### config.mk
export PLATFORM = asap7
export DESIGN_NAME = seg_bus_decoder
export DESIGN_NICKNAME = d
export VERILOG_FILES = /design/src/rtl/seg_bus_decoder.sv
export SDC_FILE = /design/constraint.sdc
export NUM_CORES = 1
export LEC_CHECK = 0
export BUFFER_PORTS_ARGS = -buffer_cell BUFx2_ASAP7_75t_R
export CAP_MARGIN = 20
export CORE_UTILIZATION = 55
export CORNER = BC
export CTS_BUF_LIST = BUFx8_ASAP7_75t_R
export DETAILED_ROUTE_END_ITERATION = 12
export PLACE_DENSITY = 0.77
export SLEW_MARGIN = 15
export SYNTH_ARGS = -nofsm -noshare
export SYNTH_HDL_FRONTEND = slang
export SYNTH_SLANG_ARGS = --single-unit
### constraint.sdc
# times in ps, capacitances in fF
create_clock -name clk -period 440 [get_ports clk]
set_clock_uncertainty 5 [all_clocks]
set_input_delay 66 -clock clk [delete_from_list [all_inputs] [get_ports clk]]
set_output_delay 66 -clock clk [all_outputs]
set_load 5 [all_outputs]
### src/rtl/seg_bus_decoder.sv
// -----------------------------------------------------------------------------
// seg_bus_decoder
//
// Receive end of a multiplexed seven-segment display bus. The scanned
// active-low segment and anode lines are synchronised, each digit phase is
// qualified by holding still for STABLE_CYCLES synced samples, and the
// qualified segment pattern is decoded back to a hex nibble for the digit
// whose anode is active. Used for display loopback self-test and for reading
// external 7-seg instruments.
//
// Parameters
//   NUM_DIGITS     number of multiplexed digits / anode lines (1..8)
//   STABLE_CYCLES  consecutive identical synced samples required (>= 2)
//
// Ports
//   clk          in   system clock
//   rst          in   synchronous, active-high reset
//   seg_n        in   segments a..g on [0]..[6], active-low, asynchronous
//   an_n         in   anode enables, active-low, asynchronous
//   dp_n         in   decimal point, active-low (SEG_DP_CAPTURE_EN only)
//   err_clr      in   clears pattern_err
//   dp           out  captured decimal point per digit (SEG_DP_CAPTURE_EN only)
//   digits       out  decoded nibbles, digit i at [4i+3:4i]
//   digit_valid  out  digit i holds a decoded hex value
//   frame_done   out  one-cycle pulse once every digit has been captured
//   pattern_err  out  sticky: undecodable pattern or stable multi-anode drive
//
// Build option
//   SEG_DP_CAPTURE_EN  when defined, adds dp_n/dp and captures the decimal
//                      point alongside each digit. Undefined: dp is ignored.
//
// Timing: after the pins change and hold, the capture registers update on
// the (STABLE_CYCLES+2)-th rising edge, counting the first edge that samples
// the new pin values as edge 1.
// -----------------------------------------------------------------------------
module seg_bus_decoder #(
  parameter int NUM_DIGITS    = 4,
  parameter int STABLE_CYCLES = 8
) (
  input  logic                    clk,
  input  logic                    rst,
  input  logic [6:0]              seg_n,
  input  logic [NUM_DIGITS-1:0]   an_n,
`ifdef SEG_DP_CAPTURE_EN
  input  logic                    dp_n,
  output logic [NUM_DIGITS-1:0]   dp,
`endif
  input  logic                    err_clr,
  output logic [4*NUM_DIGITS-1:0] digits,
  output logic [NUM_DIGITS-1:0]   digit_valid,
  output logic                    frame_done,
  output logic                    pattern_err
);

  // Layout of the synchronised word: {[dp_n,] an_n, seg_n}
  localparam int AN_LSB = 7;
`ifdef SEG_DP_CAPTURE_EN
  localparam int WORD_W = NUM_DIGITS + 8;
`else
  localparam int WORD_W = NUM_DIGITS + 7;
`endif

  localparam int                    CNT_W   = $clog2(STABLE_CYCLES);
  localparam logic [CNT_W-1:0]      CNT_MAX = CNT_W'(STABLE_CYCLES - 1);
  localparam logic [NUM_DIGITS-1:0] ONE_N   = NUM_DIGITS'(1);

  // FSM encoding
  localparam logic [1:0] ST_IDLE   = 2'd0;  // no single anode active
  localparam logic [1:0] ST_SETTLE = 2'd1;  // one anode active, waiting for stability
  localparam logic [1:0] ST_HELD   = 2'd2;  // current phase already consumed

  // ---------------------------------------------------------------------------
  // Two-flop synchroniser. Resets to all ones, i.e. every line inactive.
  // ---------------------------------------------------------------------------
  logic [WORD_W-1:0] pin_word;
  logic [WORD_W-1:0] sync1_q;
  logic [WORD_W-1:0] sync2_q;

`ifdef SEG_DP_CAPTURE_EN
  assign pin_word = {dp_n, an_n, seg_n};
`else
  assign pin_word = {an_n, seg_n};
`endif

  always_ff @(posedge clk) begin
    if (rst) begin
      sync1_q <= '1;
      sync2_q <= '1;
    end else begin
      sync1_q <= pin_word;
      sync2_q <= sync1_q;
    end
  end

  // ---------------------------------------------------------------------------
  // Stability tracking. The change test looks at the word about to enter the
  // second stage, so a change is seen on the same edge that the synced word
  // itself changes; this is what makes capture land on edge STABLE_CYCLES+2.
  // ---------------------------------------------------------------------------
  logic             word_change;
  logic [CNT_W-1:0] cnt_q;
  logic [CNT_W-1:0] cnt_d;
  logic             stable_full;

  assign word_change = (sync1_q != sync2_q);
  assign cnt_d       = word_change        ? '0 :
                       (cnt_q == CNT_MAX) ? cnt_q :
                                            cnt_q + CNT_W'(1);
  assign stable_full = !word_change && (cnt_q == CNT_MAX);

  always_ff @(posedge clk) begin
    if (rst) begin
      cnt_q <= '0;
    end else begin
      cnt_q <= cnt_d;
    end
  end

  // ---------------------------------------------------------------------------
  // Anode classification: cur_* is the synced word, next_* the one arriving.
  // ---------------------------------------------------------------------------
  logic [NUM_DIGITS-1:0] cur_active;
  logic [NUM_DIGITS-1:0] next_active;
  logic                  cur_one_hot;
  logic                  next_one_hot;
  logic                  cur_multi;

  function automatic logic is_one_hot(input logic [NUM_DIGITS-1:0] v);
    return (v != '0) && ((v & (v - ONE_N)) == '0);
  endfunction

  assign cur_active   = ~sync2_q[AN_LSB +: NUM_DIGITS];
  assign next_active  = ~sync1_q[AN_LSB +: NUM_DIGITS];
  assign cur_one_hot  = is_one_hot(cur_active);
  assign next_one_hot = is_one_hot(next_active);
  // Zero active anodes is inter-digit blanking and never an error.
  assign cur_multi    = (cur_active != '0) && !cur_one_hot;

  // ---------------------------------------------------------------------------
  // Segment decoder on the synced pattern.
  // ---------------------------------------------------------------------------
  logic [3:0] dec_nib;
  logic       dec_hex;
  logic       dec_blank;

  always_comb begin
    dec_nib   = 4'h0;
    dec_hex   = 1'b1;
    dec_blank = 1'b0;
    case (sync2_q[6:0])
      7'h40: dec_nib = 4'h0;
      7'h79: dec_nib = 4'h1;
      7'h24: dec_nib = 4'h2;
      7'h30: dec_nib = 4'h3;
      7'h19: dec_nib = 4'h4;
      7'h12: dec_nib = 4'h5;
      7'h02: dec_nib = 4'h6;
      7'h78: dec_nib = 4'h7;
      7'h00: dec_nib = 4'h8;
      7'h10: dec_nib = 4'h9;
      7'h08: dec_nib = 4'hA;
      7'h03: dec_nib = 4'hB;
      7'h46: dec_nib = 4'hC;
      7'h21: dec_nib = 4'hD;
      7'h06: dec_nib = 4'hE;
      7'h0E: dec_nib = 4'hF;
      7'h7F: begin
        dec_hex   = 1'b0;
        dec_blank = 1'b1;
      end
      default: dec_hex = 1'b0;
    endcase
  end

  // ---------------------------------------------------------------------------
  // Phase FSM. A qualified phase produces exactly one event (capture or
  // multi-anode error) and then parks in HELD until the synced word moves.
  // ---------------------------------------------------------------------------
  logic [1:0] state_q;
  logic [1:0] state_d;
  logic       capture;
  logic       multi_err;

  always_comb begin
    state_d   = state_q;
    capture   = 1'b0;
    multi_err = 1'b0;
    if (word_change) begin
      state_d = next_one_hot ? ST_SETTLE : ST_IDLE;
    end else begin
      case (state_q)
        ST_IDLE: begin
          if (cur_one_hot) begin
            state_d = ST_SETTLE;
          end else if (cur_multi && stable_full) begin
            multi_err = 1'b1;
            state_d   = ST_HELD;
          end
        end
        ST_SETTLE: begin
          if (!cur_one_hot) begin
            state_d = ST_IDLE;
          end else if (stable_full) begin
            capture = 1'b1;
            state_d = ST_HELD;
          end
        end
        ST_HELD: state_d = ST_HELD;
        default: state_d = ST_IDLE;
      endcase
    end
  end

  always_ff @(posedge clk) begin
    if (rst) begin
      state_q <= ST_IDLE;
    end else begin
      state_q <= state_d;
    end
  end

  // ---------------------------------------------------------------------------
  // Per-digit capture registers. During a capture cur_active is one-hot, so
  // it doubles as the write-enable vector.
  // ---------------------------------------------------------------------------
  logic [4*NUM_DIGITS-1:0] digits_q;
  logic [4*NUM_DIGITS-1:0] digits_d;
  logic [NUM_DIGITS-1:0]   valid_q;
  logic [NUM_DIGITS-1:0]   valid_d;
`ifdef SEG_DP_CAPTURE_EN
  logic [NUM_DIGITS-1:0]   dp_q;
  logic [NUM_DIGITS-1:0]   dp_d;
`endif

  for (genvar gi = 0; gi < NUM_DIGITS; gi++) begin : g_digit
    logic hit;
    assign hit = capture && cur_active[gi];
    // Blank and undecodable patterns keep the previous nibble.
    assign digits_d[4*gi +: 4] = (hit && dec_hex) ? dec_nib : digits_q[4*gi +: 4];
    assign valid_d[gi]         = hit ? dec_hex : valid_q[gi];
`ifdef SEG_DP_CAPTURE_EN
    assign dp_d[gi]            = hit ? ~sync2_q[WORD_W-1] : dp_q[gi];
`endif
  end

  // ---------------------------------------------------------------------------
  // Frame tracking and sticky error.
  // ---------------------------------------------------------------------------
  logic [NUM_DIGITS-1:0] mask_q;
  logic [NUM_DIGITS-1:0] mask_d;
  logic                  mask_full;
  logic                  frame_q;
  logic                  err_q;
  logic                  err_d;
  logic                  err_set;

  assign mask_full = &mask_q;
  // A capture on the edge that retires a full mask seeds the next frame.
  assign mask_d    = (mask_full ? '0 : mask_q) | (capture ? cur_active : '0);
  assign err_set   = multi_err || (capture && !dec_hex && !dec_blank);
  // A new error outranks a simultaneous clear.
  assign err_d     = err_set ? 1'b1 : (err_clr ? 1'b0 : err_q);

  always_ff @(posedge clk) begin
    if (rst) begin
      digits_q <= '0;
      valid_q  <= '0;
      mask_q   <= '0;
      frame_q  <= 1'b0;
      err_q    <= 1'b0;
`ifdef SEG_DP_CAPTURE_EN
      dp_q     <= '0;
`endif
    end else begin
      digits_q <= digits_d;
      valid_q  <= valid_d;
      mask_q   <= mask_d;
      frame_q  <= mask_full;
      err_q    <= err_d;
`ifdef SEG_DP_CAPTURE_EN
      dp_q     <= dp_d;
`endif
    end
  end

  assign digits      = digits_q;
  assign digit_valid = valid_q;
  assign frame_done  = frame_q;
  assign pattern_err = err_q;
`ifdef SEG_DP_CAPTURE_EN
  assign dp          = dp_q;
`endif

endmodule

==> results.txt, run 1 <==
The die extent in x came out at 10.6 um. The total M4 wirelength after detailed routing came out at about 52 um. The sequential-to-total area share from yosys stat is between 30% and 40%.

The largest net degree at the start of global routing is 35. The number of hold buffers added after CTS was 0. The count of pins over their slew limit was 0. The launch instance of the worst min-delay path is sync1_q[5]. The part of the power in registers is between 50% and 60%.

The total die area is between 100 and 150 sq um. Cell internal power was estimated by the tool at about 0.26 mW. No sink is reached through more buffers than the 2 on the longest clock path.

The finished layout cell area is 44.2 sq um. Counting tap cells, the placed design contains a total of approximately 380 instances. The synthesis-stage register bit count came out at 53. The number of buffers added by the clock tree synthesis step is 5.

The number of max-capacitance violations reported came out at 0. Once placement finished, the instance area stood at 43.1 sq um. The fraction of final layout cells with drive strength greater than 1 came out at 37.1%. Once detail routing completed, the nets flagged for antenna violations numbered 0. When the netlist entered floorplanning its net count stood at 320.

The reported leakage power came out at approximately 28 nW. The post-route setup TNS came out at 0 ps. Summed over all nets, the switching power comes to ~0.083 mW. The count of final setup violators is 0.

The number of standard cells after synthesis came out at slightly above 300. The cell area power density is ~7700 mW/mm^2. The total number of clock tree sinks came out at between 50 and 60. STA classifies the critical path endpoint as a register.

The overall overflow remaining after global route came out at 0. The clock-pin transition on the worst setup and hold timing paths came out at 17 ps. The final layout contains 342 nets. The initial core utilization came out at between 50 and 60%.

The library cell with the largest summed area after synthesis is DFFHQNx1_ASAP7_75t_R. Setup repair after global routing left no endpoint under its margin. The DRC marker count from the first detailed-route iteration is 52. The worst register-to-register path ends at digits[14]. The worst pin sits at a relative slew slack of around 56%. The share of the synthesized area in the top cell type came out at between 30% and 40%. The minimum setup slack among reg-to-reg paths came out at 151 ps. Among all flip-flop cells after synthesis, the most frequent one is DFFHQNx1_ASAP7_75t_R. The synthesis warning total came out at 1. The routed wire length per instance is approximately 1.5 um.

The unique cell type count in the Yosys netlist came out at 36. The number of antenna diodes is 0. The detailed-router iteration count before antenna repair came out at 3. The post-CTS setup-driven buffer insertion count is 0.

The total half-perimeter wirelength after legalization and detailed placement is about 440 um. The category of the most critical setup path is register to register. The type of origin of the critical path is a register. The final period demand of the worst path is between 200 and 300 ps.

Detailed routing inserted a total of 2548 vias. The placer congestion estimate came out at between 0.5 and 0.6. Along the worst path, the maximum fanout reaches 21. The run finished with clean final reports. In the post-synthesis netlist, the biggest area contributors are DFFHQNx1_ASAP7_75t_R, OR2x2_ASAP7_75t_R, AOI211x1_ASAP7_75t_R, NAND2x1_ASAP7_75t_R, XOR2x2_ASAP7_75t_R.

Using the TritonRoute via totals, the vias-per-cell ratio works out to about 6.5. The final count of hold timing violations is 0. The number of port buffers came out at 35. The worst-case setup slack after placement is between 150 and 200 ps. The cell area that synthesis handed to floorplanning was ~41 sq um.

The required time reported for the critical path endpoint is 462 ps. The worst vdd rail ir drop came out at between 2 and 3 mV. After the flow finishes, the layout carries non-filler instances totaling between 300 and 400.

The CTS tree is built. The number of global-route vias before repair came to 2407. The path class of the tightest hold or removal check is register to register. The M3 wire length is 286 um. The measured slew at the worst slew-check pin came out at about 140 ps. The first global-routing pass estimated approximately 1000 um of wire. Across every metal layer, demand over resource in global routing totals under 10%. The clock latency of the later-clocked register in the worst-skew pair came out at about 39 ps. The M2 wire length came out at 241 um. The number of top-level pins came out at 36. The layout overhead on the synthesized area came out at 8.82%. The row count is 31. The worst hold path depth is 1.

Each instance of the synthesized netlist takes up on average 0.133 sq um. For this run, the top clock speed supported by timing is between 3 and 4 GHz. The share of async-settable or async-resettable flops after synthesis is 0%. The critical path starts at sync2_q[1]. The highest metal layer with signal wires is M5. The clock root buffer is BUFx8_ASAP7_75t_R. The wire length reported by the detailed router is 600 um. Once the clock tree was built, the resizer swapped 0 gates to a different size. The final setup slack of the worst path came out at 151 ps. The number of cell instances on the worst register-to-register path came out at 6.

The placeable core area is approximately 70 sq um. The proportion of total power due to net switching came out at ~25%. For hold timing, the worst endpoint is sync2_q[5]. The final cell utilization of the core is a little over 60%.

The total DRC errors in the routed layout is 0. The die height is roughly 11 um. The final critical-path share of the clock period came out at ~66%. The depth of the CTS H-tree came out at 2.

The signal arrival time at the worst endpoint came out at 311 ps. The worst register-to-register path begins at sync2_q[1]. The portion of total power attributed to the clock network came out at between 30% and 40%. Combinational logic burns about 8.8% of the power.
how the worst max path moves through the flow:
stage	cells after the start	endpoint	slack (ps)
floorplan	7	digits[0]	207
global placement	6	digits[0]	160
detailed placement	6	digits[0]	156
CTS	6	digits[2]	155
global route	6	digits[5]	142
finish	6	digits[14]	151
state kept, by name (all words and copies together), names as in the netlist:
name         cells
digits          16
sync1_q         11
sync2_q         11
digit_valid      4
mask_q           4
cnt_q            3
state_q          2
frame_done       1
pattern_err      1
synth_stat cells, drive strengths merged, types with 2 or more instances:
cell type / instances
AOI211: 13
OR4: 9
AND2: 6
OA21: 14
OR2: 28
DFFHQN: 53
OR3: 10
NOR3: 3
AND3: 5
OA211: 3
OAI22: 5
BUF: 22
AOI21: 14
NOR2: 10
OR5: 3
INV: 41
NAND2: 22
AO21: 10
OAI21: 2
AO32: 2
AND4: 5
AND5: 4
XOR2: 13
worst max-delay path, stage by stage (launching register included):
cell and delay (ps):
DFFHQNx1_ASAP7_75t_R 66, INVx1_ASAP7_75t_R 28, OR4x1_ASAP7_75t_R 19, OA21x2_ASAP7_75t_R 16
AND5x1_ASAP7_75t_R 83, AOI211x1_ASAP7_75t_R 38, AOI21x1_ASAP7_75t_R 15
cell type report:
class	count	area, sq um
Clock buffer	5	0.875
Clock inverter	3	0.219
Fill cell	395	27.2
Inverter	41	1.79
Multi-Input combinational cell	190	21.4
Sequential cell	53	15.5
Tap cell	62	1.81
Timing Repair Buffer	37	2.73
cells in the final DEF, fill, tap and decap left out, drive strengths merged, types with 2 or more instances in the layout:
| cell type | count |
|---|---|
| DFFHQN | 53 |
| INV | 44 |
| BUF | 42 |
| OR2 | 28 |
| NAND2 | 22 |
| OA21 | 14 |
| AOI21 | 14 |
| AOI211 | 13 |
| XOR2 | 13 |
| NOR2 | 10 |
| OR3 | 10 |
| AO21 | 10 |
| OR4 | 9 |
| AND2 | 6 |
| AND3 | 5 |
| AND4 | 5 |
| OAI22 | 5 |
| AND5 | 4 |
| OA211 | 3 |
| OR5 | 3 |
| NOR3 | 3 |
| OAI21 | 2 |
| AO32 | 2 |
power by group through the flow:
stage	logic [mW]	clock network [mW]	registers [mW]
6_report	0.0298	0.118	0.192
5_1_grt	0.0311	0.123	0.193
4_1_cts	0.0299	0.119	0.192
3_5_place_dp	0.0298	0	0.198
3_3_place_gp	0.0295	0	0.198
2_1_floorplan	0.0311	0	0.194
cell families after synthesis:
logic type	after synthesis	share of synthesized area [%]
buffers and inverters	63	9.43
AO/OA/AOI/OAI	69	22.1
XOR/XNOR	14	5.56
adder cells (fa/ha/maj)	1	0.323
AND/OR/NAND/NOR	106	24.6
flip-flops	53	38.0
per-stage QoR:
step           total power [mW]  hold slack, ps
2_1_floorplan             0.225            30.4
3_3_place_gp              0.228            31.0
3_5_place_dp              0.228            31.2
4_1_cts                   0.341            31.1
5_1_grt                   0.347            31.5
6_report                  0.340            30.6
metal layers:
layer | GRT usage [%] | vias up
M4 | 2.39 | 22
M7 | 0 | -
M5 | 1.93 | 0
M3 | 13.8 | 119
M6 | 0 | 0
M2 | 15.2 | 1341
M1 | - | 1066
No activity file was read; power rests on OpenSTA's default activity.
==> run 2, diff against run 1 <==
--- a/config.mk
+++ b/config.mk
@@ -7,11 +7,11 @@
 export LEC_CHECK = 0
 export BUFFER_PORTS_ARGS = -buffer_cell BUFx2_ASAP7_75t_R
 export CAP_MARGIN = 20
-export CORE_UTILIZATION = 55
+export CORE_UTILIZATION = 54
 export CORNER = BC
 export CTS_BUF_LIST = BUFx8_ASAP7_75t_R
 export DETAILED_ROUTE_END_ITERATION = 12
-export PLACE_DENSITY = 0.77
+export PLACE_DENSITY = 0.79
 export SLEW_MARGIN = 15
 export SYNTH_ARGS = -nofsm -noshare
 export SYNTH_HDL_FRONTEND = slang
==> constraint.sdc (replaced) <==
# times in ps, capacitances in fF
create_clock -name clk -period 250 [get_ports clk]
set_clock_uncertainty 5 [all_clocks]
set_input_delay 37.5 -clock clk [delete_from_list [all_inputs] [get_ports clk]]
set_output_delay 37.5 -clock clk [all_outputs]
set_load 5 [all_outputs]
==> results.txt, run 2 (synthesis gave the netlist of run 1 again) <==
The M2 demand-to-capacity share in global routing is 15.0% (-0.22 points). The remaining antenna violation count after routing came out at 0 (unchanged). In this run the worst setup path begins at sync2_q[8]. The DRC marker count from the first detailed-route iteration is 63 (+21%). The worst setup path is of the register to register kind.

The worst flop-to-flop path startpoint is sync2_q[8]. The number of flip-flops under the largest register name is 16 (unchanged). The internal power summed over all cells came out at 0.456 mW (+78%). The largest net degree at the start of global routing came out at 34 (-2.9%).

The dominant delay contributor by cell family on the critical path is compound AO/OA/AOI/OAI gates. The required time reported for the critical path endpoint is 280 ps (-182 ps). The number of global-route vias before repair came out at 2510 (+4.3%). The wire length reported by the detailed router is 604 um (+0.67%). In the layout the commonest cells are DFFHQNx1_ASAP7_75t_R, INVx1_ASAP7_75t_R, BUFx2_ASAP7_75t_R. The die extent in x is 10.7 um (+0.76%). The buffers plus inverters on the worst setup path came out at 1 (unchanged). The routed wire length per instance is 1.46 um (-4.7%). The critical path goes through BUFx3 > XNOR2x2 > OR3x1 > AO31x2 > OR4x1 > AO21x2 > AO21x2. The M4 track demand over resource in global routing is 2.42% (+0.021 points). The number of top-level pins came to 36 (unchanged). The portion of total power attributed to the clock network came out at 34.2% (-0.5 points).

TritonCTS built the clock tree. The nature of the critical path endpoint is a register. The final setup slack of the worst path is 9.95 ps (-141 ps).

The vias per cell was 6.26 (-3.9%). The row count came to 31 (unchanged). The overall fraction of global-route tracks in use came out at 7.05% (+0.21 points). The final-stage net count is 364 (+6.4%). The tightest min-delay check is of the input pin to register type. The wire length of the first global-routing pass came to 1060 um (+3.9%). The cell area power density is 13100 mW/mm^2 (+70%). The number of port buffers came out at 35 (unchanged). The total DRC errors in the routed layout is 0 (unchanged). The worst-case setup slack after placement came out at 9.12 ps (-147 ps). The placeable core area is 72.3 sq um (+1.3%). The count of pins over their slew limit came to 0 (unchanged). The commonest non-fill, non-tap cell in the layout is DFFHQNx1_ASAP7_75t_R.

The number of vias after detailed routing was 2586 (+1.5%). The overall power after layout is 0.604 mW (+78%). The maximum root-to-sink buffer count is 2 (unchanged). The clock latency of the later-clocked register in the worst-skew pair came out at 38 ps (about the same). The number of max-capacitance violations reported came out at 0 (unchanged). The count of final setup violators is 0 (unchanged). The measured slew at the worst slew-check pin came out at 75.8 ps (-65.8 ps). The total number of clock tree sinks was 53 (unchanged).

The overall overflow remaining after global route is 0 (unchanged). On the critical path, the stage with the largest delay is an instance of OR4x1_ASAP7_75t_R. The number of buffers added by the clock tree synthesis step came out at 5 (unchanged). The run finished with clean final reports. The final period demand of the worst path came out at 240 ps (-48.8 ps). The post-cts repair resize count is 0 (unchanged).

The stage delay of the slowest cell on the critical path is 49 ps (-34 ps). The reported leakage power came out at 30.4 nW (+8.9%). The detailed-router iteration count before antenna repair came out at 3 (unchanged). The clock-pin transition on the worst setup and hold timing paths is 15 ps (-3 ps). The initial core utilization came out at 56.2% (-0.71 points). The fraction of final layout cells with drive strength greater than 1 is 41.0% (+3.9 points). The final count of hold timing violations came out at 0 (unchanged). The total die area came out at 114 sq um (+1.5%). The finished layout cell area is 46.3 sq um (+4.6%).

The final critical-path share of the clock period came out at 96.0% (+30 points). The post-route setup TNS came out at 0 ps (unchanged). The die height is 10.7 um (+0.76%). By instance count, the cell type seen most on the critical path is AO21x2_ASAP7_75t_R. Setup repair after global routing left no endpoint under its margin. The proportion of total power due to net switching came out at 24.5% (-0.069 points). The cts-stage hold buffer count is 0 (unchanged).

The signal arrival time at the worst endpoint came out at 270 ps (-40 ps). The type of origin of the critical path is a register. The portion of total power attributed to combinational logic came to 11.0% (+2.2 points). The reported net switching power came to 0.148 mW (+77%). The placer congestion estimate is 0.531 (+0.51%).

The tree is rooted in a BUFx8_ASAP7_75t_R. The number of antenna diodes is 0 (unchanged). In this run the most used layer during global routing was M2. The standard cell area after detailed placement came out at 45.2 sq um (+4.7%).

The part of the power in registers is 54.7% (-1.8 points). The startpoint identified for the worst hold timing path is seg_n[1]. The biggest fanout along the worst timing path is 8 (-62%). The worst vdd rail ir drop came out at 5.14 mV (+87%). The layout overhead on the synthesized area is 13.8%. The total half-perimeter wirelength after legalization and detailed placement is 469 um (+6.2%). The maximum clock rate is 4.17 GHz (+20%). The worst slew margin relative to its limit is 76.3% (+21 points). The depth of the CTS H-tree was 2 (unchanged). The M3 track demand over resource in global routing was 14.8% (+0.97 points). The post-CTS setup-driven buffer insertion count is 0 (unchanged).
run 2: cell count changes in the layout (fill, tap and decap cells not counted), sizes merged:
cell	delta
BUF	+22
run 2: worst reg2reg max path: stages (launching register included):
cell,delay (ps)
DFFHQNx1_ASAP7_75t_R,41
BUFx3_ASAP7_75t_R,19
XNOR2x2_ASAP7_75t_R,26
OR3x1_ASAP7_75t_R,23
AO31x2_ASAP7_75t_R,24
OR4x1_ASAP7_75t_R,50
AO21x2_ASAP7_75t_R,32
AO21x2_ASAP7_75t_R,19
run 2: stage by stage:
step | instances | utilization, % | hold slack [ps]
final | 413 | 64.0 | 7.51
after global routing | 413 | 64.0 | 6.28
after floorplan | 306 | - | 30.4
after detailed placement | 405 | 62.5 | 31.5
after global placement | 405 | 62.5 | 30.9
after CTS | 413 | 64.0 | 7.33
run 2: path summary, 6_finish.rpt:
check,end,slack (ps),cells past startpoint
worst max-delay path,digits[8],10,7
worst min-delay path,sync1_q[1],8,2
worst max register to register,digits[8],10,7
worst min register to register,sync2_q[5],30,1
run 2: metal layers:
layer | wire length, um | up-vias
M1 | - | 1110
M2 | 238 | 1334
M3 | 298 | 120
M4 | 48 | 22
M5 | 19 | 0
M6 | 0 | 0
M7 | 0 | -
run 2: area by class of cell:
class | count | area [sq um]
Multi-Input combinational cell | 190 | 21.4
Timing Repair Buffer | 59 | 4.77
Clock inverter | 3 | 0.219
Inverter | 41 | 1.79
Clock buffer | 5 | 0.875
Fill cell | 378 | 26.0
Sequential cell | 53 | 15.5
Tap cell | 62 | 1.81
run 2: power by group through the flow:
| stage | clock, mW | combinational (mW) | sequential, mW |
|---|---|---|---|
| finish | 0.207 | 0.0667 | 0.331 |
| CTS | 0.209 | 0.0668 | 0.331 |
| floorplan | 0 | 0.0547 | 0.342 |
| detailed placement | 0 | 0.0666 | 0.342 |
| global route | 0.217 | 0.0694 | 0.331 |
| global placement | 0 | 0.0659 | 0.342 |
==> run 3, diff against run 2 <==
--- a/config.mk
+++ b/config.mk
@@ -10,8 +10,10 @@
 export CORE_UTILIZATION = 54
 export CORNER = BC
 export CTS_BUF_LIST = BUFx8_ASAP7_75t_R
+export CTS_CLUSTER_DIAMETER = 50
 export DETAILED_ROUTE_END_ITERATION = 12
 export PLACE_DENSITY = 0.79
+export SETUP_SLACK_MARGIN = 20.0
 export SLEW_MARGIN = 15
 export SYNTH_ARGS = -nofsm -noshare
 export SYNTH_HDL_FRONTEND = slang
==> results.txt, run 3 (synthesis gave the netlist of run 1 again) <==
The M3 wire length is 323 um (+8.4%). The clock-pin transition on the worst setup and hold timing paths is 18 ps (+4 ps). The number of max-capacitance violations reported is 0 (unchanged).

The number of flip-flops under the largest register name came out at 16 (unchanged). The maximum clock rate is 4.39 GHz (+5.5%). The initial core utilization came out at 56.2% (unchanged). The final period demand of the worst path is 228 ps (-12.5 ps).

The critical path in this run is classified as register to register. The total die area is 114 sq um (unchanged). The final count of hold timing violations is 0 (unchanged). The final-stage net count is 374 (+2.7%). The overall fraction of global-route tracks in use came out at 7.05% (about the same). The count of pins over their slew limit was 0 (unchanged). The cts-stage hold buffer count is 0 (unchanged). The die extent in x came to 10.7 um (unchanged). The remaining antenna violation count after routing came out at 0 (unchanged). The total M4 wirelength after detailed routing is 57 um (+19%). The launch instance of the worst min-delay path is an_n[1]. The final critical-path share of the clock period came out at 91.0% (-5.0 points). The DRC marker count from the first detailed-route iteration came to 94 (+49%). The vias per cell came to 6.41 (+2.4%). The reported leakage power is 32.6 nW (+7.3%).

The required time reported for the critical path endpoint came out at 282 ps (+2 ps). The signal arrival time at the worst endpoint came to 260 ps (-10 ps). The row count is 31 (unchanged). STA classifies the critical path startpoint as a register.

The number of vias after detailed routing is 2712 (+4.9%). In the layout the commonest cells are DFFHQNx1_ASAP7_75t_R, INVx1_ASAP7_75t_R, BUFx2_ASAP7_75t_R. The worst-case hold slack is 4.65 ps (-2.86 ps). The overall overflow remaining after global route was 0 (unchanged). The number of global-route vias before repair is 2474 (-1.4%).

The number of top-level pins is 36 (unchanged). The clock latency of the later-clocked register in the worst-skew pair is 40 ps (+2 ps). The number of cell instances on the worst register-to-register path is 8 (+1).

The clock root buffer is BUFx8_ASAP7_75t_R. The cell area power density is 13000 mW/mm^2 (-0.35%). The count of fill cells added during filler insertion is 369 (-2.4%). The minimum setup slack among reg-to-reg paths was 22 ps (+13 ps).

The M2 wire length came out at 243 um (+2.1%). The run finished with clean final reports. The maximum root-to-sink buffer count is 2 (unchanged). The placeable core area is 72.3 sq um (unchanged). The layout overhead on the synthesized area came out at 17.7%. The detailed-router iteration count before antenna repair is 3 (unchanged). The fraction of final layout cells with drive strength greater than 1 came to 44.9% (+3.8 points). The total number of clock tree sinks came out at 53 (unchanged). The number of buffers added by the clock tree synthesis step came out at 5 (unchanged).

The placer congestion estimate is 0.567 (+6.9%). The worst hold path terminates at sync1_q[8]. The depth of the CTS H-tree came out at 2 (unchanged). The wire length of the first global-routing pass came out at 1060 um (-0.85%). The biggest fanout along the worst timing path is 7 (-1). The worst slew margin relative to its limit is 76.9% (+0.63 points). The end of the worst register-to-register path is digit_valid[3]. The multi-input gate area in the final layout was 21.4 sq um (+0.27%). The measured slew at the worst slew-check pin came out at 73.8 ps (-2.03 ps). The worst hold path depth came to 2 (unchanged). The routed wire length per instance came out at 1.51 um (+3.5%).

The number of port buffers came to 35 (unchanged). The highest layer touched by signal routing is M5. The total DRC errors in the routed layout came to 0 (unchanged). TritonCTS built the clock tree. The wire length reported by the detailed router came out at 640 um (+6.0%).

The die height is 10.7 um (unchanged). The worst vdd rail ir drop came out at 4.34 mV (-15%). The total half-perimeter wirelength after legalization and detailed placement came out at 476 um (+1.7%).

The path class of the tightest hold or removal check is input pin to register. The count of final setup violators came out at 0 (unchanged). STA classifies the critical path endpoint as a register. The post-route setup TNS is 0 ps (unchanged). The number of antenna diodes is 0 (unchanged). Setup repair after global routing left no endpoint under its margin. Leaving out fill and tap cells, the most frequent cell in the layout is DFFHQNx1_ASAP7_75t_R. The area occupied by registers is 15.5 sq um (about the same). The worst flop-to-flop path startpoint is sync2_q[9]. The largest net degree at the start of global routing was 34 (unchanged).
run 3: per-stage QoR:
stage | std cells | cell area (sq um) | utilization, % | total power, mW | setup WS (ps)
after floorplan | 306 | 40.7 | - | 0.397 | 18.7
after global placement | 406 | 45.3 | 62.6 | 0.408 | 13.3
after detailed placement | 406 | 45.3 | 62.6 | 0.408 | 10.1
after CTS | 418 | 47.1 | 65.1 | 0.621 | 20.2
after global routing | 423 | 47.8 | 66.1 | 0.634 | 20.1
final | 423 | 47.8 | 66.1 | 0.622 | 22.5
run 3: power by group:
| part | switching [mW] | internal [mW] | leakage (nW) | total, mW |
|---|---|---|---|---|
| clock | 0.121 | 0.101 | 1.00 | 0.222 |
| sequential | 0.00662 | 0.324 | 8.11 | 0.331 |
| combinational | 0.0330 | 0.0367 | 23.5 | 0.0698 |
| total | 0.161 | 0.462 | 32.6 | 0.622 |
run 3: worst max path at each step:
stage | start | cells past startpoint | endpoint
finish | sync2_q[9] | 8 | digit_valid[3]
global route | sync2_q[2] | 7 | digits[4]
CTS | sync2_q[9] | 7 | digits[8]
detailed placement | sync1_q[6] | 7 | digit_valid[3]
global placement | sync2_q[9] | 8 | digit_valid[3]
floorplan | sync2_q[6] | 8 | digits[0]
run 3: what timing repair did:
action	in CTS	in global routing
pin swaps	2	8
endpoints found under the setup margin	14	18
resized for setup	4	10
setup buffers	4	5
run 3: final cells by class:
class,count,area share [%]
clock buffer,5,1.83
multi-input combinational,190,44.8
sequential,53,32.3
timing repair buffer,69,12.4
tap,62,3.78
clock inverter,3,1.07
inverter,41,3.81
run 3: worst max-delay path, stage by stage, from the launching register on:
cell and delay [ps]:
DFFHQNx2_ASAP7_75t_R 44, BUFx3_ASAP7_75t_R 18, XNOR2x2_ASAP7_75t_R 25, OR3x1_ASAP7_75t_R 22
AO31x2_ASAP7_75t_R 22, OR4x2_ASAP7_75t_R 40, BUFx3_ASAP7_75t_R 19, AND2x2_ASAP7_75t_R 14
OA21x2_ASAP7_75t_R 16
run 3: routing by layer:
metal,vias to the layer above,GRT usage (%)
M1,1129,-
M2,1453,15.2
M3,111,14.8
M4,19,2.63
M5,0,1.58
M6,0,0
M7,-,0
